<file path="config.mk">
export PLATFORM = asap7
export DESIGN_NAME = pulse_train_gen
export DESIGN_NICKNAME = d
export VERILOG_FILES = /design/src/rtl/pulse_train_gen.sv
export SDC_FILE = /design/constraint.sdc
export NUM_CORES = 1
export LEC_CHECK = 0
export BUFFER_PORTS_ARGS = -buffer_cell BUFx4_ASAP7_75t_R
export CORE_AREA = 1 1 9.7 16.4
export CORNER = WC
export DETAILED_ROUTE_END_ITERATION = 10
export DIE_AREA = 0 0 10.7 17.4
export PLACE_DENSITY = 0.89
export SETUP_SLACK_MARGIN = 20.0
export SYNTH_ARGS = -nofsm -noshare
export SYNTH_HDL_FRONTEND = slang
export SYNTH_SLANG_ARGS = --single-unit
</file>
<file path="constraint.sdc">
# times in ps, capacitances in fF
create_clock -name clk -period 1370 [get_ports clk]
set_input_delay 205.5 -clock clk [delete_from_list [all_inputs] [get_ports clk]]
set_output_delay 205.5 -clock clk [all_outputs]
set_load 1 [all_outputs]
</file>
<file path="src/rtl/pulse_train_gen.sv">
// pulse_train_gen: emits exactly F evenly spaced rising edges per gate window via a phase accumulator
module pulse_train_gen #(
   parameter int WIN_SHORT = 10000,
   parameter int LONG_MULT = 100,
   parameter int FW        = 16,
   parameter int ACCW      = 21
) (
   input  logic          clk,
   input  logic          rst,
   input  logic          en_i,
   input  logic          mode_i,
   input  logic [FW-1:0] f_i,
   output logic          pulse_out_o,
   output logic          win_tick_o,
   output logic [FW-1:0] factive_o,
   output logic          clamped_o
);
   localparam logic [ACCW-1:0] WS = ACCW'(WIN_SHORT);
   localparam logic [ACCW-1:0] WL = ACCW'(WIN_SHORT * LONG_MULT);
   logic [ACCW-1:0] wcnt_q, wcnt_d, acc_q, acc_d;
   logic [ACCW-1:0] win, fmax, f_ext, step2, base, t;
   logic [FW-1:0]   factive_q, factive_d;
   logic            pulse_q, pulse_d, mode_q, mode_d, clamped_q, clamped_d;
   logic            first, wrap;
   // cycle 0 samples the request and restarts the phase; every cycle accumulates 2F against WIN
   always_comb begin
      first     = (wcnt_q == '0);
      mode_d    = first ? mode_i : mode_q;
      win       = mode_d ? WL : WS;
      fmax      = win >> 1;
      f_ext     = ACCW'(f_i);
      clamped_d = first ? (en_i && f_ext > fmax) : clamped_q;
      factive_d = first ? (en_i ? (clamped_d ? FW'(fmax) : f_i) : '0) : factive_q;
      step2     = ACCW'(factive_d) << 1;
      base      = first ? '0 : acc_q;
      t         = base + step2;
      wrap      = (t >= win);
      acc_d     = wrap ? t - win : t;
      pulse_d   = wrap ? ~pulse_q : pulse_q;
      wcnt_d    = (wcnt_q == win - ACCW'(1)) ? '0 : wcnt_q + ACCW'(1);
   end
   // state registers; reset aborts the window and lands on cycle 0
   always_ff @(posedge clk) begin
      if (rst) begin
         wcnt_q    <= '0;
         acc_q     <= '0;
         pulse_q   <= 1'b0;
         mode_q    <= 1'b0;
         clamped_q <= 1'b0;
         factive_q <= '0;
      end else begin
         wcnt_q    <= wcnt_d;
         acc_q     <= acc_d;
         pulse_q   <= pulse_d;
         mode_q    <= mode_d;
         clamped_q <= clamped_d;
         factive_q <= factive_d;
      end
   end
   assign pulse_out_o = pulse_q;
   assign win_tick_o  = first;
   assign factive_o   = factive_q;
   assign clamped_o   = clamped_q;
endmodule

</file>
<file path="asap7_excerpts/config.mk">
# Some lines of asap7/config.mk
# The design's config.mk overrides what is set with ?=.
export DONT_USE_CELLS          = *x1p*_ASAP7* *xp*_ASAP7*
export DONT_USE_CELLS          += SDF* ICG*
export IO_PLACER_H             ?= M4
export IO_PLACER_V             ?= M5
export PLACE_DENSITY ?= 0.60
export MIN_ROUTING_LAYER       ?= M2
export MIN_CLK_ROUTING_LAYER   ?= M4
export MAX_ROUTING_LAYER       ?= M7
</file>
<file path="asap7_excerpts/tech.lef">
# Some lines of asap7/lef/asap7_tech_1x_201209.lef
LAYER M2
  TYPE ROUTING ;
  DIRECTION HORIZONTAL ;
  WIDTH 0.018 ;
  PITCH 0.045 0.036 ;
END M2
LAYER M3
  TYPE ROUTING ;
  DIRECTION VERTICAL ;
  PITCH 0.036 ;
  WIDTH 0.018 ;
END M3
LAYER M4
  TYPE ROUTING ;
  DIRECTION HORIZONTAL ;
  PITCH 0.048 ;
  WIDTH 0.024 ;
END M4
LAYER M5
  TYPE ROUTING ;
  DIRECTION VERTICAL ;
  PITCH 0.048 ;
  WIDTH 0.024 ;
END M5
LAYER M6
  TYPE ROUTING ;
  DIRECTION HORIZONTAL ;
  PITCH 0.064 ;
  WIDTH 0.032 ;
END M6
LAYER M7
  TYPE ROUTING ;
  DIRECTION VERTICAL ;
  PITCH 0.064 ;
  WIDTH 0.032 ;
  TYPE ROUTING ;
  DIRECTION VERTICAL ;
END M7
# Some lines of asap7/lef/asap7sc7p5t_28_R_1x_220121a.lef
SITE asap7sc7p5t
  CLASS CORE ;
  SIZE 0.054 BY 0.270 ;
END asap7sc7p5t
</file>
<file path="asap7_excerpts/setRC.tcl">
# Some lines of asap7/setRC.tcl
# Resistance in kohm and capacitance in fF, per um of wire. Final timing uses extracted values instead.
set_layer_rc -layer M2 -resistance 4.62311E-02 -capacitance 1.84542E-01
set_layer_rc -layer M3 -resistance 3.63251E-02 -capacitance 1.53955E-01
set_layer_rc -layer M4 -resistance 2.03083E-02 -capacitance 1.89434E-01
set_layer_rc -layer M5 -resistance 1.93005E-02 -capacitance 1.71593E-01
set_layer_rc -layer M6 -resistance 1.18619E-02 -capacitance 1.76146E-01
set_layer_rc -layer M7 -resistance 1.25311E-02 -capacitance 1.47030E-01
set_wire_rc -signal -resistance 3.23151E-02 -capacitance 1.73323E-01
set_wire_rc -clock -resistance 5.13971E-02 -capacitance 1.44549E-01
</file>
<file path="asap7_excerpts/cells.lib">
/* An excerpt, not the whole library; the values are those that the flow read. It holds, for a
   selection of cell families, the type with the most total area after synthesis of run 1. It also
   covers part of the worst setup path after synthesis of run 1. Some of that path's arcs have their
   delay table, with only the index points near the path's slews and loads. Of an arc's conditions,
   only those that set its delay on the path are kept. Units and nominal conditions, the same in
   each file, are given once. Other cells, attributes and tables are omitted. */
/* asap7/lib/NLDM/asap7sc7p5t_AO_RVT_SS_nldm_211120.lib.gz */
library (asap7sc7p5t_AO_RVT_SS_nldm_211120) {
  delay_model : table_lookup;
  capacitive_load_unit (1,ff);
  leakage_power_unit : "1pW";
  time_unit : "1ps";
  voltage_unit : "1V";
  nom_temperature : 100;
  nom_voltage : 0.63;
  operating_conditions (PVT_0P63V_100C) {
    process : 1;
    temperature : 100;
    voltage : 0.63;
  }
  lu_table_template (delay_template_7x7_x1) {
    variable_1 : input_net_transition;
    variable_2 : total_output_net_capacitance;
  }
  cell (AOI22x1_ASAP7_75t_R) {
    area : 0.1458;
    pin (Y) {
      direction : output;
      function : "(!A1 * !B1) + (!A1 * !B2) + (!A2 * !B1) + (!A2 * !B2)";
      max_capacitance : 46.08;
      timing () {
        related_pin : "B1";
        timing_sense : negative_unate;
        timing_type : combinational;
        when : "(!A1 * !A2 * B2)";
        cell_fall (delay_template_7x7_x1) {
          index_1 ("20, 40, 80");
          index_2 ("1.44, 2.88");
          values ( \
            "19.9319, 26.2846", \
            "24.7628, 31.6455", \
            "32.1011, 40.182" \
          );
        }
      }
    }
    pin (A1) {
      direction : input;
      capacitance : 0.987656;
    }
    pin (A2) {
      direction : input;
      capacitance : 1.12209;
    }
    pin (B1) {
      direction : input;
      capacitance : 0.901128;
    }
    pin (B2) {
      direction : input;
      capacitance : 1.03835;
    }
  }
}
/* asap7/lib/NLDM/asap7sc7p5t_INVBUF_RVT_SS_nldm_220122.lib.gz */
library (asap7sc7p5t_INVBUF_RVT_SS_nldm_211120) {
  lu_table_template (delay_template_7x7_x1) {
    variable_1 : input_net_transition;
    variable_2 : total_output_net_capacitance;
  }
  cell (BUFx12f_ASAP7_75t_R) {
    area : 0.26244;
    pin (Y) {
      direction : output;
      function : "A";
      max_capacitance : 368.64;
      timing () {
        related_pin : "A";
        timing_sense : positive_unate;
        timing_type : combinational;
        cell_fall (delay_template_7x7_x1) {
          index_1 ("10, 20, 40");
          index_2 ("5.76, 11.52, 23.04");
          values ( \
            "25.4986, 28.969, 34.8363", \
            "29.0593, 32.5401, 38.3437", \
            "35.9052, 39.4659, 45.3064" \
          );
        }
      }
    }
    pin (A) {
      direction : input;
      capacitance : 2.17579;
    }
  }
}
/* asap7/lib/NLDM/asap7sc7p5t_OA_RVT_SS_nldm_211120.lib.gz */
library (asap7sc7p5t_OA_RVT_SS_nldm_211120) {
  lu_table_template (delay_template_7x7_x1) {
    variable_1 : input_net_transition;
    variable_2 : total_output_net_capacitance;
  }
  cell (OA221x2_ASAP7_75t_R) {
    area : 0.23328;
    pin (Y) {
      direction : output;
      function : "(A1 * B1 * C) + (A1 * B2 * C) + (A2 * B1 * C) + (A2 * B2 * C)";
      max_capacitance : 92.16;
      timing () {
        related_pin : "A1";
        timing_sense : positive_unate;
        timing_type : combinational;
        when : "(!A2 * B1 * B2 * C)";
        cell_fall (delay_template_7x7_x1) {
          index_1 ("20, 40, 80");
          index_2 ("1.44, 2.88");
          values ( \
            "57.1822, 63.1903", \
            "62.0324, 68.0024", \
            "71.8115, 77.8339" \
          );
        }
      }
    }
    pin (A1) {
      direction : input;
      capacitance : 0.803396;
    }
    pin (A2) {
      direction : input;
      capacitance : 0.862698;
    }
    pin (B1) {
      direction : input;
      capacitance : 0.78509;
    }
    pin (B2) {
      direction : input;
      capacitance : 0.84716;
    }
    pin (C) {
      direction : input;
      capacitance : 0.839372;
    }
  }
}
/* asap7/lib/NLDM/asap7sc7p5t_SEQ_RVT_SS_nldm_220123.lib */
library (asap7sc7p5t_SEQ_RVT_SS_nldm_220123) {
  cell (DFFHQNx1_ASAP7_75t_R) {
    area : 0.2916;
    leakage_power () {
      value : 3148.24;
    }
    pin (QN) {
      direction : output;
      function : "IQN";
      max_capacitance : 46.08;
    }
    pin (CLK) {
      direction : input;
      capacitance : 0.446638;
    }
    pin (D) {
      direction : input;
      capacitance : 0.524726;
    }
    ff (IQN,IQNN) {
      clocked_on : "CLK";
      next_state : "!D";
    }
  }
}
/* asap7/lib/NLDM/asap7sc7p5t_SIMPLE_RVT_SS_nldm_211120.lib.gz */
library (asap7sc7p5t_SIMPLE_RVT_SS_nldm_211120) {
  lu_table_template (delay_template_7x7_x1) {
    variable_1 : input_net_transition;
    variable_2 : total_output_net_capacitance;
  }
  cell (AND2x4_ASAP7_75t_R) {
    area : 0.1458;
    pin (Y) {
      direction : output;
      function : "(A * B)";
      max_capacitance : 184.32;
      timing () {
        related_pin : "A";
        timing_sense : positive_unate;
        timing_type : combinational;
        cell_fall (delay_template_7x7_x1) {
          index_1 ("20, 40");
          index_2 ("2.88, 5.76");
          values ( \
            "33.8165, 38.4801", \
            "41.166, 45.7894" \
          );
        }
      }
    }
    pin (A) {
      direction : input;
      capacitance : 0.952813;
    }
    pin (B) {
      direction : input;
      capacitance : 0.914873;
    }
  }
  cell (AND3x1_ASAP7_75t_R) {
    area : 0.08748;
    leakage_power () {
      value : 1507.8;
    }
    pin (Y) {
      direction : output;
      function : "(A * B * C)";
      max_capacitance : 46.08;
    }
    pin (A) {
      direction : input;
      capacitance : 0.548668;
    }
    pin (B) {
      direction : input;
      capacitance : 0.511133;
    }
    pin (C) {
      direction : input;
      capacitance : 0.510343;
    }
  }
  cell (FAx1_ASAP7_75t_R) {
    area : 0.20412;
    pin (CON) {
      direction : output;
      function : "(!A * !B) + (!A * !CI) + (!B * !CI)";
      max_capacitance : 46.08;
      timing () {
        related_pin : "A";
        timing_sense : negative_unate;
        timing_type : combinational;
        when : "(B * !CI)";
        cell_rise (delay_template_7x7_x1) {
          index_1 ("20, 40, 80, 160");
          index_2 ("1.44, 2.88");
          values ( \
            "43.0608, 61.5018", \
            "48.4331, 66.912", \
            "58.2134, 76.9803", \
            "72.0903, 94.8729" \
          );
        }
      }
    }
    pin (SN) {
      direction : output;
      function : "(A * B * !CI) + (A * !B * CI) + (!A * B * CI) + (!A * !B * !CI)";
      max_capacitance : 46.08;
    }
    pin (A) {
      direction : input;
      capacitance : 1.68142;
    }
    pin (B) {
      direction : input;
      capacitance : 1.83977;
    }
    pin (CI) {
      direction : input;
      capacitance : 1.3961;
    }
  }
  cell (NAND2x1_ASAP7_75t_R) {
    area : 0.08748;
    leakage_power () {
      value : 1019.9;
    }
    pin (Y) {
      direction : output;
      function : "(!A) + (!B)";
      max_capacitance : 46.08;
    }
    pin (A) {
      direction : input;
      capacitance : 0.924899;
    }
    pin (B) {
      direction : input;
      capacitance : 0.924444;
    }
  }
  cell (NOR2x1_ASAP7_75t_R) {
    area : 0.08748;
    pin (Y) {
      direction : output;
      function : "(!A * !B)";
      max_capacitance : 46.08;
      timing () {
        related_pin : "A";
        timing_sense : negative_unate;
        timing_type : combinational;
        cell_fall (delay_template_7x7_x1) {
          index_1 ("40, 80, 160, 320");
          index_2 ("0.72, 1.44, 2.88, 5.76");
          values ( \
            "23.6587, 28.3449, 35.9602, 49.8647", \
            "32.5823, 38.8807, 49.1963, 65.5221", \
            "45.3184, 54.0087, 68.5181, 90.6727", \
            "63.9678, 75.7201, 95.4401, 126.185" \
          );
        }
      }
    }
    pin (A) {
      direction : input;
      capacitance : 0.940205;
    }
    pin (B) {
      direction : input;
      capacitance : 0.955654;
    }
  }
  cell (OR3x1_ASAP7_75t_R) {
    area : 0.08748;
    pin (Y) {
      direction : output;
      function : "(A) + (B) + (C)";
      max_capacitance : 46.08;
      timing () {
        related_pin : "B";
        timing_sense : positive_unate;
        timing_type : combinational;
        cell_fall (delay_template_7x7_x1) {
          index_1 ("10, 20, 40");
          index_2 ("0.72, 1.44");
          values ( \
            "43.5176, 49.032", \
            "45.6194, 51.1394", \
            "49.9718, 55.5064" \
          );
        }
      }
    }
    pin (A) {
      direction : input;
      capacitance : 0.549179;
    }
    pin (B) {
      direction : input;
      capacitance : 0.510903;
    }
    pin (C) {
      direction : input;
      capacitance : 0.511424;
    }
  }
}
</file>
# ---- Word level (Yosys, flattened, before mapping)
# Cells that the tools add are included.
dict set report totals {
  regBits 61
  inputBits 20
}
dict set report classes {
  addsub 4
  order_cmp 2
  n_eq_ne 1
  muxes 8
  n_bitwise 1
  reduce_logical 3
}
# op count
set ops {}
lappend ops {{$mux 16} 3}
lappend ops {{$mux 21} 2}
lappend ops {{$add 21x1->21 const B} 1}
lappend ops {{$add 21x17->21} 1}
lappend ops {{$eq 21x21->1} 1}
lappend ops {{$ge 21x20->1} 1}
lappend ops {{$logic_not 21->1} 1}
lappend ops {{$sub 20x1->21 const B} 1}
lappend ops {{$sub 21x20->21} 1}
lappend ops {{$mux 20} 1}
lappend ops {{$gt 16x19->1} 1}
lappend ops {{$mux 1} 2}
lappend ops {{$reduce_or 2->1} 1}
lappend ops {{$logic_and 1x1->1} 1}
lappend ops {{$not 1->1} 1}

# ---- Depth between registers and ports, before layout
# Gate-level depths: netlist of run 1.
dict set report logic_depth {
  ltp_word 12
  depth_mapped 27
  mapped_depth_nobuf 23
}

# ---- Least setup slack after synthesis of run 1
# Ideal clock, no wire load.
dict set report synth_timing {
  kind {input to register}
  from {in mode_i}
  to {reg acc_q[16]}
  t_arrival_ps 1209.8
  required_ps 1340.1
  path_slack_ps 130.3
  path_stages 25
  path_buffers 6
  cell_sequence {OR4x1 > AND2x4 > BUFx12f > AO21x1 > OA21x2 > OAI21x1 > BUFx6f > BUFx12f > AND2x2 > AOI22x1 > FAx1 > NOR2x1 > AO21x2 > OR5x1 > AND4x1 > BUFx3 > AO21x1 > OA211x2 > OA21x2 > OA221x2 > OA21x2 > BUFx6f > BUFx12f > OR3x1 > AOI21x1}
}
dict set report synth_via {
  elab_chain_cells 11
  elab_cells_between_ends 12
  classes_between {2 x add/sub; 2 x order compare; 7 x mux; 1 x reduce/logical}
}
# element line_no
set synth_rtl {}
lappend synth_rtl {{start: declaration} 11} ;# input logic mode_i,
lappend synth_rtl {{$mux 1 (*)} 28} ;# mode_d = first ? mode_i : mode_q;
lappend synth_rtl {{$mux 20 (*)} 29} ;# win = mode_d ? WL : WS;
lappend synth_rtl {{$gt 16x19->1} 32} ;# clamped_d = first ? (en_i && f_ext > fmax) : clamped_q;
lappend synth_rtl {{$logic_and 1x1->1} 32}
lappend synth_rtl {{$mux 1} 32}
lappend synth_rtl {{$mux 16 (3 in series)} 33} ;# factive_d = first ? (en_i ? (clamped_d ? FW'(fmax) : f_i) : '0) : factive_q;
lappend synth_rtl {{$add 21x17->21} 36} ;# t = base + step2;
lappend synth_rtl {{$sub 21x20->21 / $ge 21x20->1 (equally long branches)} {38, 37}}
lappend synth_rtl {{$mux 21 (*)} 38} ;# acc_d = wrap ? t - win : t;
lappend synth_rtl {{end signal: assignment} 46} ;# acc_q <= '0;
lappend synth_rtl {{end signal: assignment} 53} ;# acc_q <= acc_d;
lappend synth_rtl {{end: declaration} 20} ;# logic [ACCW-1:0] wcnt_q, wcnt_d, acc_q, acc_d;
# Mark *: on every way between the ends. The rest lies on a longest branch, timed or not.
# A chain may end at the register's enable or synchronous reset.

# ---- Final worst setup path of run 1
dict set report layout_timing {
  from {reg wcnt_q[9]}
  to {reg acc_q[7]}
}
dict set report layout_via {
  elab_chain_cells 12
  elab_cells_between_ends 14
  classes_between {2 x add/sub; 2 x order compare; 8 x mux; 2 x reduce/logical}
}
# element line_no
set layout_rtl {}
lappend layout_rtl {{start: declaration} 20}
lappend layout_rtl {{start signal: assignment} 52} ;# wcnt_q <= wcnt_d;
lappend layout_rtl {{$logic_not 21->1 (*)} 27} ;# first = (wcnt_q == '0);
lappend layout_rtl {{$mux 1} 28}
lappend layout_rtl {{$mux 20} 29}
lappend layout_rtl {{$gt 16x19->1} 32}
lappend layout_rtl {{$logic_and 1x1->1} 32}
lappend layout_rtl {{$mux 1} 32}
lappend layout_rtl {{$mux 16 (3 in series)} 33}
lappend layout_rtl {{$add 21x17->21} 36}
lappend layout_rtl {{$sub 21x20->21 / $ge 21x20->1 (equally long branches)} {38, 37}}
lappend layout_rtl {{$mux 21 (*)} 38}
# Marks and branches as above.

# ---- Cells and area after synthesis of run 1, for the excerpt's cell types
# lib_cell count total_area_um2
set synth_cell_usage {}
lappend synth_cell_usage {DFFHQNx1 60 17.496}
lappend synth_cell_usage {NAND2x1 64 5.599}
lappend synth_cell_usage {AND3x1 51 4.461}
lappend synth_cell_usage {OR3x1 35 3.062}
lappend synth_cell_usage {NOR2x1 22 1.925}
lappend synth_cell_usage {BUFx12f 3 0.787}
lappend synth_cell_usage {FAx1 3 0.612}
lappend synth_cell_usage {AOI22x1 4 0.583}
lappend synth_cell_usage {AND2x4 3 0.437}
lappend synth_cell_usage {OA221x2 1 0.233}
lappend synth_cell_usage {{types not in the excerpt (41)} 423 44.761}
lappend synth_cell_usage {{all cells} 669 79.957}

# ---- Cell delays on the worst setup path before layout of run 1
# Ideal clock, no wire load.
dict set report synth_launch {
  kind {input to register}
  input_arrival_ps 205.5
}
# lib_cell pins edges input_slew_ps fanout output_load_fF arc_delay_ps t_out_ps
set synth_arcs {}
lappend synth_arcs {OR4x1 {A -> Y} {fall -> fall} 0.0 3 1.94 59.6 265.1}
lappend synth_arcs {AND2x4 {A -> Y} {fall -> fall} 35.1 4 5.37 43.4 308.4}
lappend synth_arcs {BUFx12f {A -> Y} {fall -> fall} 21.2 10 6.40 29.9 338.3}
lappend synth_arcs {AO21x1 {A1 -> Y} {fall -> fall} 13.4 1 0.51 30.7 369.0}
lappend synth_arcs {OA21x2 {A1 -> Y} {fall -> fall} 13.4 4 2.44 42.0 411.0}
lappend synth_arcs {OAI21x1 {A1 -> Y} {fall -> rise} 22.8 4 2.50 31.9 442.9}
lappend synth_arcs {BUFx6f {A -> Y} {rise -> rise} 50.0 10 7.00 40.2 483.1}
lappend synth_arcs {BUFx12f {A -> Y} {rise -> rise} 23.8 10 7.46 28.8 512.0}
lappend synth_arcs {AND2x2 {B -> Y} {rise -> rise} 16.3 2 1.83 33.2 545.2}
lappend synth_arcs {AOI22x1 {B1 -> Y} {rise -> fall} 21.5 2 2.63 25.6 570.8}
lappend synth_arcs {FAx1 {A -> CON} {fall -> rise} 40.7 2 1.81 53.4 624.2}
lappend synth_arcs {NOR2x1 {A -> Y} {rise -> fall} 84.8 2 1.59 40.9 665.1}
lappend synth_arcs {AO21x2 {B -> Y} {fall -> fall} 40.7 4 2.65 51.7 716.8}
lappend synth_arcs {OR5x1 {C -> Y} {fall -> fall} 24.1 1 0.55 69.2 785.9}
lappend synth_arcs {AND4x1 {A -> Y} {fall -> fall} 24.3 1 0.59 26.6 812.5}
lappend synth_arcs {BUFx3 {A -> Y} {fall -> fall} 11.7 7 4.91 34.4 846.9}
lappend synth_arcs {AO21x1 {A2 -> Y} {fall -> fall} 23.7 2 1.65 39.5 886.4}
lappend synth_arcs {OA211x2 {A2 -> Y} {fall -> fall} 24.2 2 1.02 51.9 938.3}
lappend synth_arcs {OA21x2 {A2 -> Y} {fall -> fall} 22.4 4 2.84 46.1 984.4}
lappend synth_arcs {OA221x2 {A1 -> Y} {fall -> fall} 24.8 3 1.92 60.4 1044.8}
lappend synth_arcs {OA21x2 {A2 -> Y} {fall -> fall} 24.0 1 1.12 40.3 1085.1}
lappend synth_arcs {BUFx6f {A -> Y} {fall -> fall} 16.3 8 5.98 31.1 1116.2}
lappend synth_arcs {BUFx12f {A -> Y} {fall -> fall} 17.4 10 8.86 30.0 1146.2}
lappend synth_arcs {OR3x1 {B -> Y} {fall -> fall} 15.6 1 0.88 45.9 1192.1}
lappend synth_arcs {AOI21x1 {A2 -> Y} {fall -> rise} 20.8 1 0.52 17.7 1209.8}
dict set report synth_path_end {
  t_arrival_ps 1209.8
  required_ps 1340.1
  path_slack_ps 130.3
}

==> summary.txt, run 1 <==
Iter 0 DRT Violations = 142
CP max-delay cell = DFFHQNx1
post-CTS setup buffer count = 0
crit path to = acc_q[7]
maximum vdd drop = 0.0009616 V
routed vias = 6453
post-synthesis simple-gate area fraction = 33.37%
RSZ-0062 raised after global routing = true
Die ar. = 186.2 um2
CTS tree = built
post-route cell area = 86.59 um2
dpl ws = 36.12 ps
reg2reg setup slack = 33 ps
main combinational cell family by area after synthesis = simple AND/OR/NAND/NOR gates
Residual DRC = 0
outcome = completed
worst skew pair latency = 93 ps
area share of fa/ha/maj cells after synthesis = 1.586%
P_leak = 1058 nW
Synth Register Bits = 60
hold_sp = wcnt_q[12]
FF-to-FF End = acc_q[7]
largest stage delay on the critical path = 109 ps
via/cell ratio = 7.986
remaining global-route overflow = 0
fin crit share = 97.59%
Max-slew headroom = 20.87%
Syn Std Cell Area = 79.96 um2
WL final = 1869 um
Die Y = 17.40 um
Buffers & Inverters on Critical Path = 3
H-tree levels = 3
setup TNS = 0 ps
pin count of the biggest net entering global routing = 41
reg-to-reg critical path startpoint = wcnt_q[9]
global-route wire length before repair = 2918 um
WL M2 = 499 um
pwr dens = 2489 nW/um2
Max-Cap Viols = 0
CP Cell Sequence = AND5x2, AND2x2, AO31x2, AND2x4, INVx4, OA21x2, OR4x1, OAI21x1, BUFx2, AO21x1, NOR2x1, OR5x1, AND4x1, AO21x1, OA211x2, OA21x2, OA221x2, OAI21x1, BUFx2, NAND3x1, AOI21x1
gp weighted congestion = 0.6077
first-pass detailed-route iteration total = 4
Final Hold Fails = 0
R2R depth = 21
maximum clock rate = 748.0 MHz
Total Nets Final = 714
Layout area overhead = 8.296%
hold depth = 2
Compound-Gate Fraction of Synth Area = 30.62%
Crit Path Max Fanout = 30
share of layout cells above drive strength 1 = 33.76%
Rows = 56
# setup viols final = 0
clock slew at reported path FFs = 34 ps
Worst Skew = 7.536 ps
Critical Path RT = 1436 ps
Distinct cells, synth = 51
CP top delay family = compound AO/OA/AOI/OAI gates
Die W = 10.70 um
vias in the first global route = 6114
wire length on M3 = 1116 um
synthesized area per cell = 0.1195 um2
crit path capture type = flop
worst slew pin tran = 253.2 ps
cts hold-fix bufs = 0
Clock Tree Buf Depth = 2
fin. max-slew vios = 0
min-delay worst type = flop to flop
DP HPWL = 1450 um
min Tclk post-route = 1337 ps
Mapped Cells = 669
Ant. Diodes = 0
WHS = 104.5 ps
initial core utilization = 61.21%
DP Area = 83.69 um2
PortBufs = 38
clock root buffer master = BUFx4
clock sink count = 60
DR WL/cell = 2.313 um
uppermost layer routed = M5
DR WL M4 = 140 um
CP arrival = 1403 ps
io pins = 39
CORE AREA = 130.6 um2
crit path kind = flop to flop
register area share after synthesis = 21.88%
syn nets = 692
antenna-violating nets left = 0
GRT Total Usage = 12.31%
Synth Warn # = 1
Post-synth ARST share = 0%
Crit path depth = 21
xor/xnor share of the synthesized area = 4.814%
ys flop type = DFFHQNx1
crit path launch = wcnt_q[9]
worst setup margin = 33.04 ps
startpoint types = flop
post_cts resized = 0
cts bufs inserted = 9
[logic make-up (layout without fill, tap and decap cells)]
group,after synthesis,after routing
AND/OR/NAND/NOR,282,282
AO/OA/AOI/OAI,204,204
buffers and inverters,91,118
flip-flops,60,60
XOR/XNOR,24,24
adder cells (fa/ha/maj),8,8
[metal layers]
metal  up-vias  track usage [%]
M5           0            5.592
M7           -                0
M4          88            2.058
M3         427            30.67
M2        3493            20.14
M1        2445                -
M6           0                0
[cell usage in the layout (no fill, tap or decap), types with 14 or more instances in the layout]
cell and instances:
OAI21x1 20, OA211x2 18, XOR2x2 14, AND3x1 51, AND2x2 41, AO32x1 19
NOR2x1 22, BUFx4 47, NAND2x1 64, DFFHQNx1 60, AOI21x1 25, OR2x2 17
AO21x1 44, AND4x1 15, OA21x2 34, INVx1 50, OR3x1 35
[where the power goes]
part | switching [mW] | leakage, nW | total, mW | internal, mW
clock | 0.0165 | 47.3 | 0.0432 | 0.0267
sequential | 0.00641 | 158 | 0.0570 | 0.0504
combinational | 0.0624 | 852 | 0.115 | 0.0521
[flip-flops by register name, indices dropped and copies added, names as in the netlist]
name / flops
mode_q: 1
wcnt_q: 21
factive_o: 16
clamped_o: 1
acc_q: 20
pulse_out_o: 1
[final cells by class]
type                            instances  area, um2
Tap cell                              112      3.266
Clock buffer                           14      2.274
Timing Repair Buffer                   49      4.680
Sequential cell                        60      17.50
Multi-Input combinational cell        518      56.28
Fill cell                             663      44.05
Clock inverter                          2     0.1895
Inverter                               53      2.406
[worst register-to-register path: stages (launching register included)]
cell,delay (ps)
DFFHQNx1,109
AND5x2,73
AND2x2,36
AO31x2,40
AND2x4,65
INVx4,50
OA21x2,46
OR4x1,73
OAI21x1,29
BUFx2,100
AO21x1,85
NOR2x1,55
OR5x1,74
AND4x1,55
AO21x1,55
OA211x2,56
OA21x2,48
OA221x2,64
OAI21x1,87
BUFx2,63
NAND3x1,19
AOI21x1,30
[through the flow]
step	utilization (%)	cells	power (mW)
floorplan	-	669	0.1623
global placement	64.06	786	0.1667
CTS	65.95	802	0.2114
finish	66.28	808	0.2155
detailed placement	64.06	786	0.1692
global route	66.28	808	0.2207
[cells in the mapped netlist (2+ instances only)]
master / number / share of area (%)
NAND3x1: 11 / 2.2
AO22x1: 3 / 0.49
AO221x1: 7 / 1.3
AND5x1: 2 / 0.29
FAx1: 3 / 0.77
AND2x2: 41 / 4.5
AOI211x1: 7 / 1.5
INVx1: 50 / 2.7
AOI22x1: 4 / 0.73
OR5x1: 3 / 0.44
AO31x2: 3 / 0.88
NOR2x1: 22 / 2.4
XOR2x2: 14 / 2.8
AND3x1: 51 / 5.6
AO21x2: 4 / 0.51
OA31x2: 6 / 1.6
OA211x2: 18 / 2.6
BUFx12f: 3 / 0.98
XNOR2x2: 10 / 2.0
AND2x4: 3 / 0.55
DFFHQNx1: 60 / 22
MAJx2: 5 / 0.82
OA21x2: 34 / 4.3
BUFx6f: 5 / 0.91
AO32x1: 19 / 2.8
NAND2x1: 64 / 7.0
OR3x1: 35 / 3.8
OR2x2: 17 / 1.9
OR4x1: 11 / 1.4
AO21x1: 44 / 4.8
NOR3x1: 3 / 0.60
AO211x2: 4 / 1.2
AOI21x1: 25 / 3.6
BUFx3: 2 / 0.22
OAI21x1: 20 / 2.9
BUFx2: 27 / 2.5
AND4x1: 15 / 1.9
[worst min-delay path by stage]
| stage | to |
|---|---|
| CTS | wcnt_q[12] |
| global placement | wcnt_q[12] |
| floorplan | wcnt_q[12] |
| finish | wcnt_q[12] |
| detailed placement | wcnt_q[12] |
| global route | wcnt_q[12] |
Power figures use the tool's default switching activity.
==> run 2: changes to the inputs <==
- CORE_AREA: 1 1 9.7 16.4 -> 1 1 10.3 17.3
- DIE_AREA: 0 0 10.7 17.4 -> 0 0 11.3 18.3
- PLACE_DENSITY: 0.89 -> 0.81
==> summary.txt, run 2 (synthesis results as in run 1) <==
P_leak = 1047 nW (was 1058 nW)
cts hold-fix bufs = 0 (unchanged)
worst slew pin tran = 257.2 ps (was 253.2 ps)
initial core utilization = 53.45% (was 61.21%)
min Tclk post-route = 1323 ps (was 1337 ps)
DP HPWL = 1461 um (was 1450 um)
Worst Skew = 6.037 ps (was 7.536 ps)
Rows = 60 (was 56)
maximum vdd drop = 0.0007346 V (was 0.0009616 V)
CP arrival = 1395 ps (was 1403 ps)
startpoint types = flop (unchanged)
# fillers = 777 (was 663)
crit path kind = flop to flop (unchanged)
io pins = 39 (unchanged)
cts bufs inserted = 9 (unchanged)
WL final = 1884 um (was 1869 um)
vias in the first global route = 6079 (was 6114)
GRT Total Usage = 11.03% (was 12.31%)
largest stage delay on the critical path = 110 ps (was 109 ps)
Die Y = 18.30 um (was 17.40 um)
DR WL/cell = 2.309 um (was 2.313 um)
Layout area overhead = 8.315% (was 8.296%)
commonest cells after routing, fill and taps aside = 64 x NAND2x1, 60 x DFFHQNx1, 51 x AND3x1 (unchanged)
worst skew pair latency = 93 ps (about the same)
post_cts resized = 0 (unchanged)
CORE AREA = 149.6 um2 (was 130.6 um2)
CP Cell Sequence = AND5x2, AND2x2, AO31x2, AND2x4, INVx4, OA21x2, OR4x1, OAI21x1, BUFx2, AO32x1, AND2x4, AND4x1, AOI221x1, NAND3x1, AND2x2, AO32x1, OA221x2, OA21x2, XNOR2x2, AND2x2 (was AND5x2, AND2x2, AO31x2, AND2x4, INVx4, OA21x2, OR4x1, OAI21x1, BUFx2, AO21x1, NOR2x1, OR5x1, AND4x1, AO21x1, OA211x2, OA21x2, OA221x2, OAI21x1, BUFx2, NAND3x1, AOI21x1)
WL M2 = 535 um (was 499 um)
wire length on M3 = 1105 um (was 1116 um)
Die W = 11.30 um (was 10.70 um)
Residual DRC = 0 (unchanged)
Max-Cap Viols = 0 (unchanged)
pin count of the biggest net entering global routing = 57 (was 41)
maximum clock rate = 755.8 MHz (was 748.0 MHz)
# setup viols final = 0 (unchanged)
fin util = 57.89% (was 66.28%)
gp weighted congestion = 0.6127 (was 0.6077)
RSZ-0062 raised after global routing = false (was true)
Clock Tree Buf Depth = 2 (unchanged)
Max-slew headroom = 19.63% (was 20.87%)
H-tree levels = 3 (unchanged)
min-delay worst type = flop to flop (unchanged)
Total Nets Final = 714 (unchanged)
clock slew at reported path FFs = 37 ps (was 34 ps)
fin crit share = 96.57% (was 97.59%)
CP dominant cell by count = AND2x2
number of flip-flops in the largest register = 21 (unchanged)
first-pass detailed-route iteration total = 4 (unchanged)
share of layout cells above drive strength 1 = 33.76% (unchanged)
Ant. Diodes = 0 (unchanged)
Die ar. = 206.8 um2 (was 186.2 um2)
via/cell ratio = 7.893 (was 7.986)
Crit Path Max Fanout = 30 (unchanged)
global-route wire length before repair = 2910 um (was 2918 um)
CTS tree = built (unchanged)
PortBufs = 38 (unchanged)
most common cell after layout, fill and taps aside = NAND2x1 (unchanged)
Final Hold Fails = 0 (unchanged)
fin. max-slew vios = 0 (unchanged)
crit path capture type = flop (unchanged)
DR WL M4 = 112 um (was 140 um)
outcome = completed (unchanged)
Most flops, register = wcnt_q (unchanged)
CP max-delay cell = DFFHQNx1 (unchanged)
routed vias = 6441 (was 6453)
clock sink count = 60 (unchanged)
antenna-violating nets left = 0 (unchanged)
setup TNS = 0 ps (unchanged)
clock root buffer master = BUFx4 (unchanged)
Critical Path RT = 1442 ps (was 1436 ps)
Iter 0 DRT Violations = 139 (was 142)
pwr dens = 2423 nW/um2 (was 2489 nW/um2)
post-CTS setup buffer count = 0 (unchanged)
remaining global-route overflow = 0 (unchanged)
-- run 2: per-stage QoR --
step                      cells  cell area [um2]  hold WS, ps  worst slack, ps  power, mW
after CTS                   809            86.09        106.7            58.85     0.2053
after global routing        816            86.61        110.6            22.02     0.2147
after detailed placement    793            83.86        105.1            37.48     0.1693
after global placement      793            83.86        101.8            57.16     0.1674
after floorplan             669            79.96        98.76            130.3     0.1623
final                       816            86.61        106.4            46.98     0.2098
-- run 2: cell type report --
| class | count | area (um2) | area share, % |
|---|---|---|---|
| clock buffers | 11 | 1.560 | 1.801 |
| clock inverters | 5 | 0.6707 | 0.7744 |
| inverters | 53 | 2.406 | 2.778 |
| multi-input cells | 518 | 56.28 | 64.98 |
| flip-flops and latches | 60 | 17.50 | 20.20 |
| well taps | 120 | 3.499 | 4.040 |
| repair buffers | 49 | 4.695 | 5.421 |
-- run 2: per-layer routing --
metal  up-vias  share of wire (%)  global-route usage, %
M6           4                  0                0.06313
M1        2445                  -                      -
M5           4                6.3                  5.085
M2        3469                 28                  18.55
M4         114                5.9                  1.614
M7           -               0.64                 0.6183
M3         405                 59                  26.82
-- run 2: where the power goes --
part | total [mW] | switching (mW) | internal, mW
registers | 0.0572 | 0.00670 | 0.0503
clock network | 0.0371 | 0.0180 | 0.0190
logic | 0.116 | 0.0623 | 0.0524
-- run 2: path summary, 6_finish.rpt --
check / startpoint / to / slack, ps / cells past startpoint
setup / recovery: wcnt_q[9] / pulse_out_o / 47 / 20
hold / removal: wcnt_q[19] / wcnt_q[19] / 106 / 2
setup reg to reg: wcnt_q[9] / pulse_out_o / 47 / 20
hold reg to reg: wcnt_q[19] / wcnt_q[19] / 106 / 2
-- run 2: worst max-delay path: cells and delay by family, from the launching register on --
kind / cells / cell delay (ps)
and+or+nand+nor: 9 / 525
AOI/OAI and AO/OA: 8 / 444
buffers and inverters: 2 / 150
DFF: 1 / 110
xor gates and xnor gates: 1 / 60
==> run 3: changes to the inputs <==
- PLACE_DENSITY: 0.81 -> default
- PLACE_DENSITY_LB_ADDON: default -> 0.08
==> summary.txt, run 3 (synthesis results as in run 1) <==
outcome = completed (unchanged)
Max-Cap Viols = 0 (unchanged)
share of layout cells above drive strength 1 = 33.48% (was 33.76%)
FF-to-FF End = acc_q[18] (was pulse_out_o)
post_cts resized = 0 (unchanged)
routed vias = 6309 (was 6441)
Layout area overhead = 9.117% (was 8.315%)
Die ar. = 206.8 um2 (unchanged)
Max-slew headroom = 27.44% (was 19.63%)
DP HPWL = 1467 um (was 1461 um)
crit path kind = flop to flop (unchanged)
RSZ-0062 raised after global routing = false (unchanged)
min Tclk post-route = 1266 ps (was 1323 ps)
R2R depth = 23 (was 20)
gp weighted congestion = 0.6128 (was 0.6127)
worst skew pair latency = 94 ps (was 93 ps)
Logic pwr share = 50.7% (was 55.1%)
cts bufs inserted = 9 (unchanged)
fin crit share = 92.38% (was 96.57%)
cts hold-fix bufs = 0 (unchanged)
maximum clock rate = 790.1 MHz (was 755.8 MHz)
Critical Path RT = 1440 ps (was 1442 ps)
CTS tree = built (unchanged)
hold path endpoint = wcnt_q[12] (was wcnt_q[19])
reg2reg setup slack = 104 ps (was 47 ps)
global-route wire length before repair = 2912 um (was 2910 um)
Iter 0 DRT Violations = 160 (was 139)
Worst Skew = 6.896 ps (was 6.037 ps)
Die Y = 18.30 um (unchanged)
CP Cell Sequence = AND5x2, AND2x2, AO31x2, AND2x4, INVx4, OA21x2, OR4x1, OAI21x1, AND2x2, AOI22x1, FAx1, NOR2x1, AO21x2, OR5x1, AND4x1, AO21x1, OA211x2, OA21x2, OA221x2, OAI21x1, BUFx2, NAND3x1, AOI21x1 (was AND5x2, AND2x2, AO31x2, AND2x4, INVx4, OA21x2, OR4x1, OAI21x1, BUFx2, AO32x1, AND2x4, AND4x1, AOI221x1, NAND3x1, AND2x2, AO32x1, OA221x2, OA21x2, XNOR2x2, AND2x2)
GRT Total Usage = 11.13% (was 11.03%)
clock sink count = 60 (unchanged)
min-delay worst type = flop to flop (unchanged)
NetSw = 0.08456 mW (was 0.08704 mW)
initial core utilization = 53.45% (unchanged)
remaining global-route overflow = 0 (unchanged)
antenna-violating nets left = 0 (unchanged)
Final Hold Fails = 0 (unchanged)
first-pass detailed-route iteration total = 7 (was 4)
most common cell after layout, fill and taps aside = NAND2x1 (unchanged)
io pins = 39 (unchanged)
crit path capture type = flop (unchanged)
PortBufs = 38 (unchanged)
maximum vdd drop = 0.0008383 V (was 0.0007346 V)
switch share = 38.11% (was 41.48%)
Clock Tree Buf Depth = 2 (unchanged)
commonest cells after routing, fill and taps aside = 64 x NAND2x1, 60 x DFFHQNx1, 51 x AND3x1 (unchanged)
fin util = 58.32% (was 57.89%)
clock root buffer master = BUFx4 (unchanged)
Most flops, register = wcnt_q (unchanged)
Crit Path Max Fanout = 22 (was 30)
CORE AREA = 149.6 um2 (unchanged)
reg-to-reg critical path startpoint = wcnt_q[9] (unchanged)
Residual DRC = 0 (unchanged)
via/cell ratio = 7.760 (was 7.893)
pwr dens = 2543 nW/um2 (was 2423 nW/um2)
largest stage delay on the critical path = 109 ps (was 110 ps)
Ant. Diodes = 0 (unchanged)
CP max-delay cell = DFFHQNx1 (unchanged)
Rows = 60 (unchanged)
setup TNS = 0 ps (unchanged)
clock slew at reported path FFs = 36 ps (was 37 ps)
Seq pwr share = 25.2% (was 27.3%)
Total Nets Final = 711 (was 714)
hold depth = 2 (unchanged)
clock power share = 24.2% (was 17.7%)
DR WL/cell = 2.330 um (was 2.309 um)
WL final = 1894 um (was 1884 um)
P_leak = 1070 nW (was 1047 nW)
Die W = 11.30 um (unchanged)
pin count of the biggest net entering global routing = 39 (was 57)
hold_sp = wcnt_q[12] (was wcnt_q[19])
worst slew pin tran = 232.2 ps (was 257.2 ps)
vias in the first global route = 5787 (was 6079)
CP arrival = 1336 ps (was 1395 ps)
number of flip-flops in the largest register = 21 (unchanged)
fin. max-slew vios = 0 (unchanged)
H-tree levels = 3 (unchanged)
post-CTS setup buffer count = 0 (unchanged)
# fillers = 852 (was 777)
Cell Int Power = 0.1362 mW (was 0.1217 mW)
# setup viols final = 0 (unchanged)
Final Total Pwr = 0.2219 mW (was 0.2098 mW)
startpoint types = flop (unchanged)
## run 3: cell types whose count changed in the layout (fill, tap and decap cells not counted)
cell	change
BUFx2	-3
CKINVDCx5p33	-1
INVx6	+1
INVx5	-1
BUFx24	+3
INVx3	-2
## run 3: power groups by stage
stage,Sequential [mW],Combinational [mW],Clock [mW]
floorplan,0.0568,0.105,0
global placement,0.0574,0.110,0
detailed placement,0.0576,0.111,0
CTS,0.0558,0.111,0.0541
global route,0.0562,0.117,0.0554
finish,0.0558,0.112,0.0536
## run 3: routing by layer
metal | part of all wire, % | vias up | wire length (um) | GRT usage [%]
M1 | - | 2439 | - | -
M2 | 32 | 3472 | 614 | 22.07
M3 | 57 | 352 | 1084 | 25.97
M4 | 7.1 | 46 | 135 | 1.973
M5 | 3.1 | 0 | 59 | 3.234
M6 | 0 | 0 | 0 | 0
M7 | 0 | - | 0 | 0
## run 3: worst max-delay path: cells and delay by family, from the launching register on
family | cells | cell delay [ps]
buffers and inverters | 2 | 91
AO/OA/AOI/OAI | 11 | 506
flip-flops | 1 | 109
AND/OR/NAND/NOR | 9 | 472
adder cells (fa/ha/maj) | 1 | 60
## run 3: metrics by stage
| step | hold slack, ps | worst slack, ps | area [um2] | std cells |
|---|---|---|---|---|
| after floorplan | 98.76 | 130.3 | 79.96 | 669 |
| after global placement | 101.9 | 110.5 | 84.16 | 797 |
| after detailed placement | 103.5 | 94.55 | 84.16 | 797 |
| after CTS | 104.1 | 110.1 | 87.25 | 813 |
| after global routing | 106.3 | 74.45 | 87.25 | 813 |
| final | 102.8 | 104.4 | 87.25 | 813 |
## run 3: layout make-up
cell class,instances,area [um2],share of cell area (%)
sequential,60,17.50,20.05
tap,120,3.499,4.011
clock inverter,2,0.2187,0.2507
timing repair buffer,46,4.476,5.130
multi-input combinational,518,56.28,64.51
inverter,53,2.406,2.757
clock buffer,14,2.872,3.292
## run 3: worst max path at each step
stage | start | endpoint | slack (ps) | cells past startpoint
final | wcnt_q[9] | acc_q[18] | 104 | 23
after global routing | wcnt_q[9] | acc_q[18] | 74 | 23
after CTS | wcnt_q[9] | acc_q[18] | 110 | 23
after detailed placement | mode_i | acc_q[18] | 95 | 22
after global placement | mode_i | acc_q[18] | 110 | 22
after floorplan | mode_i | acc_q[16] | 130 | 25
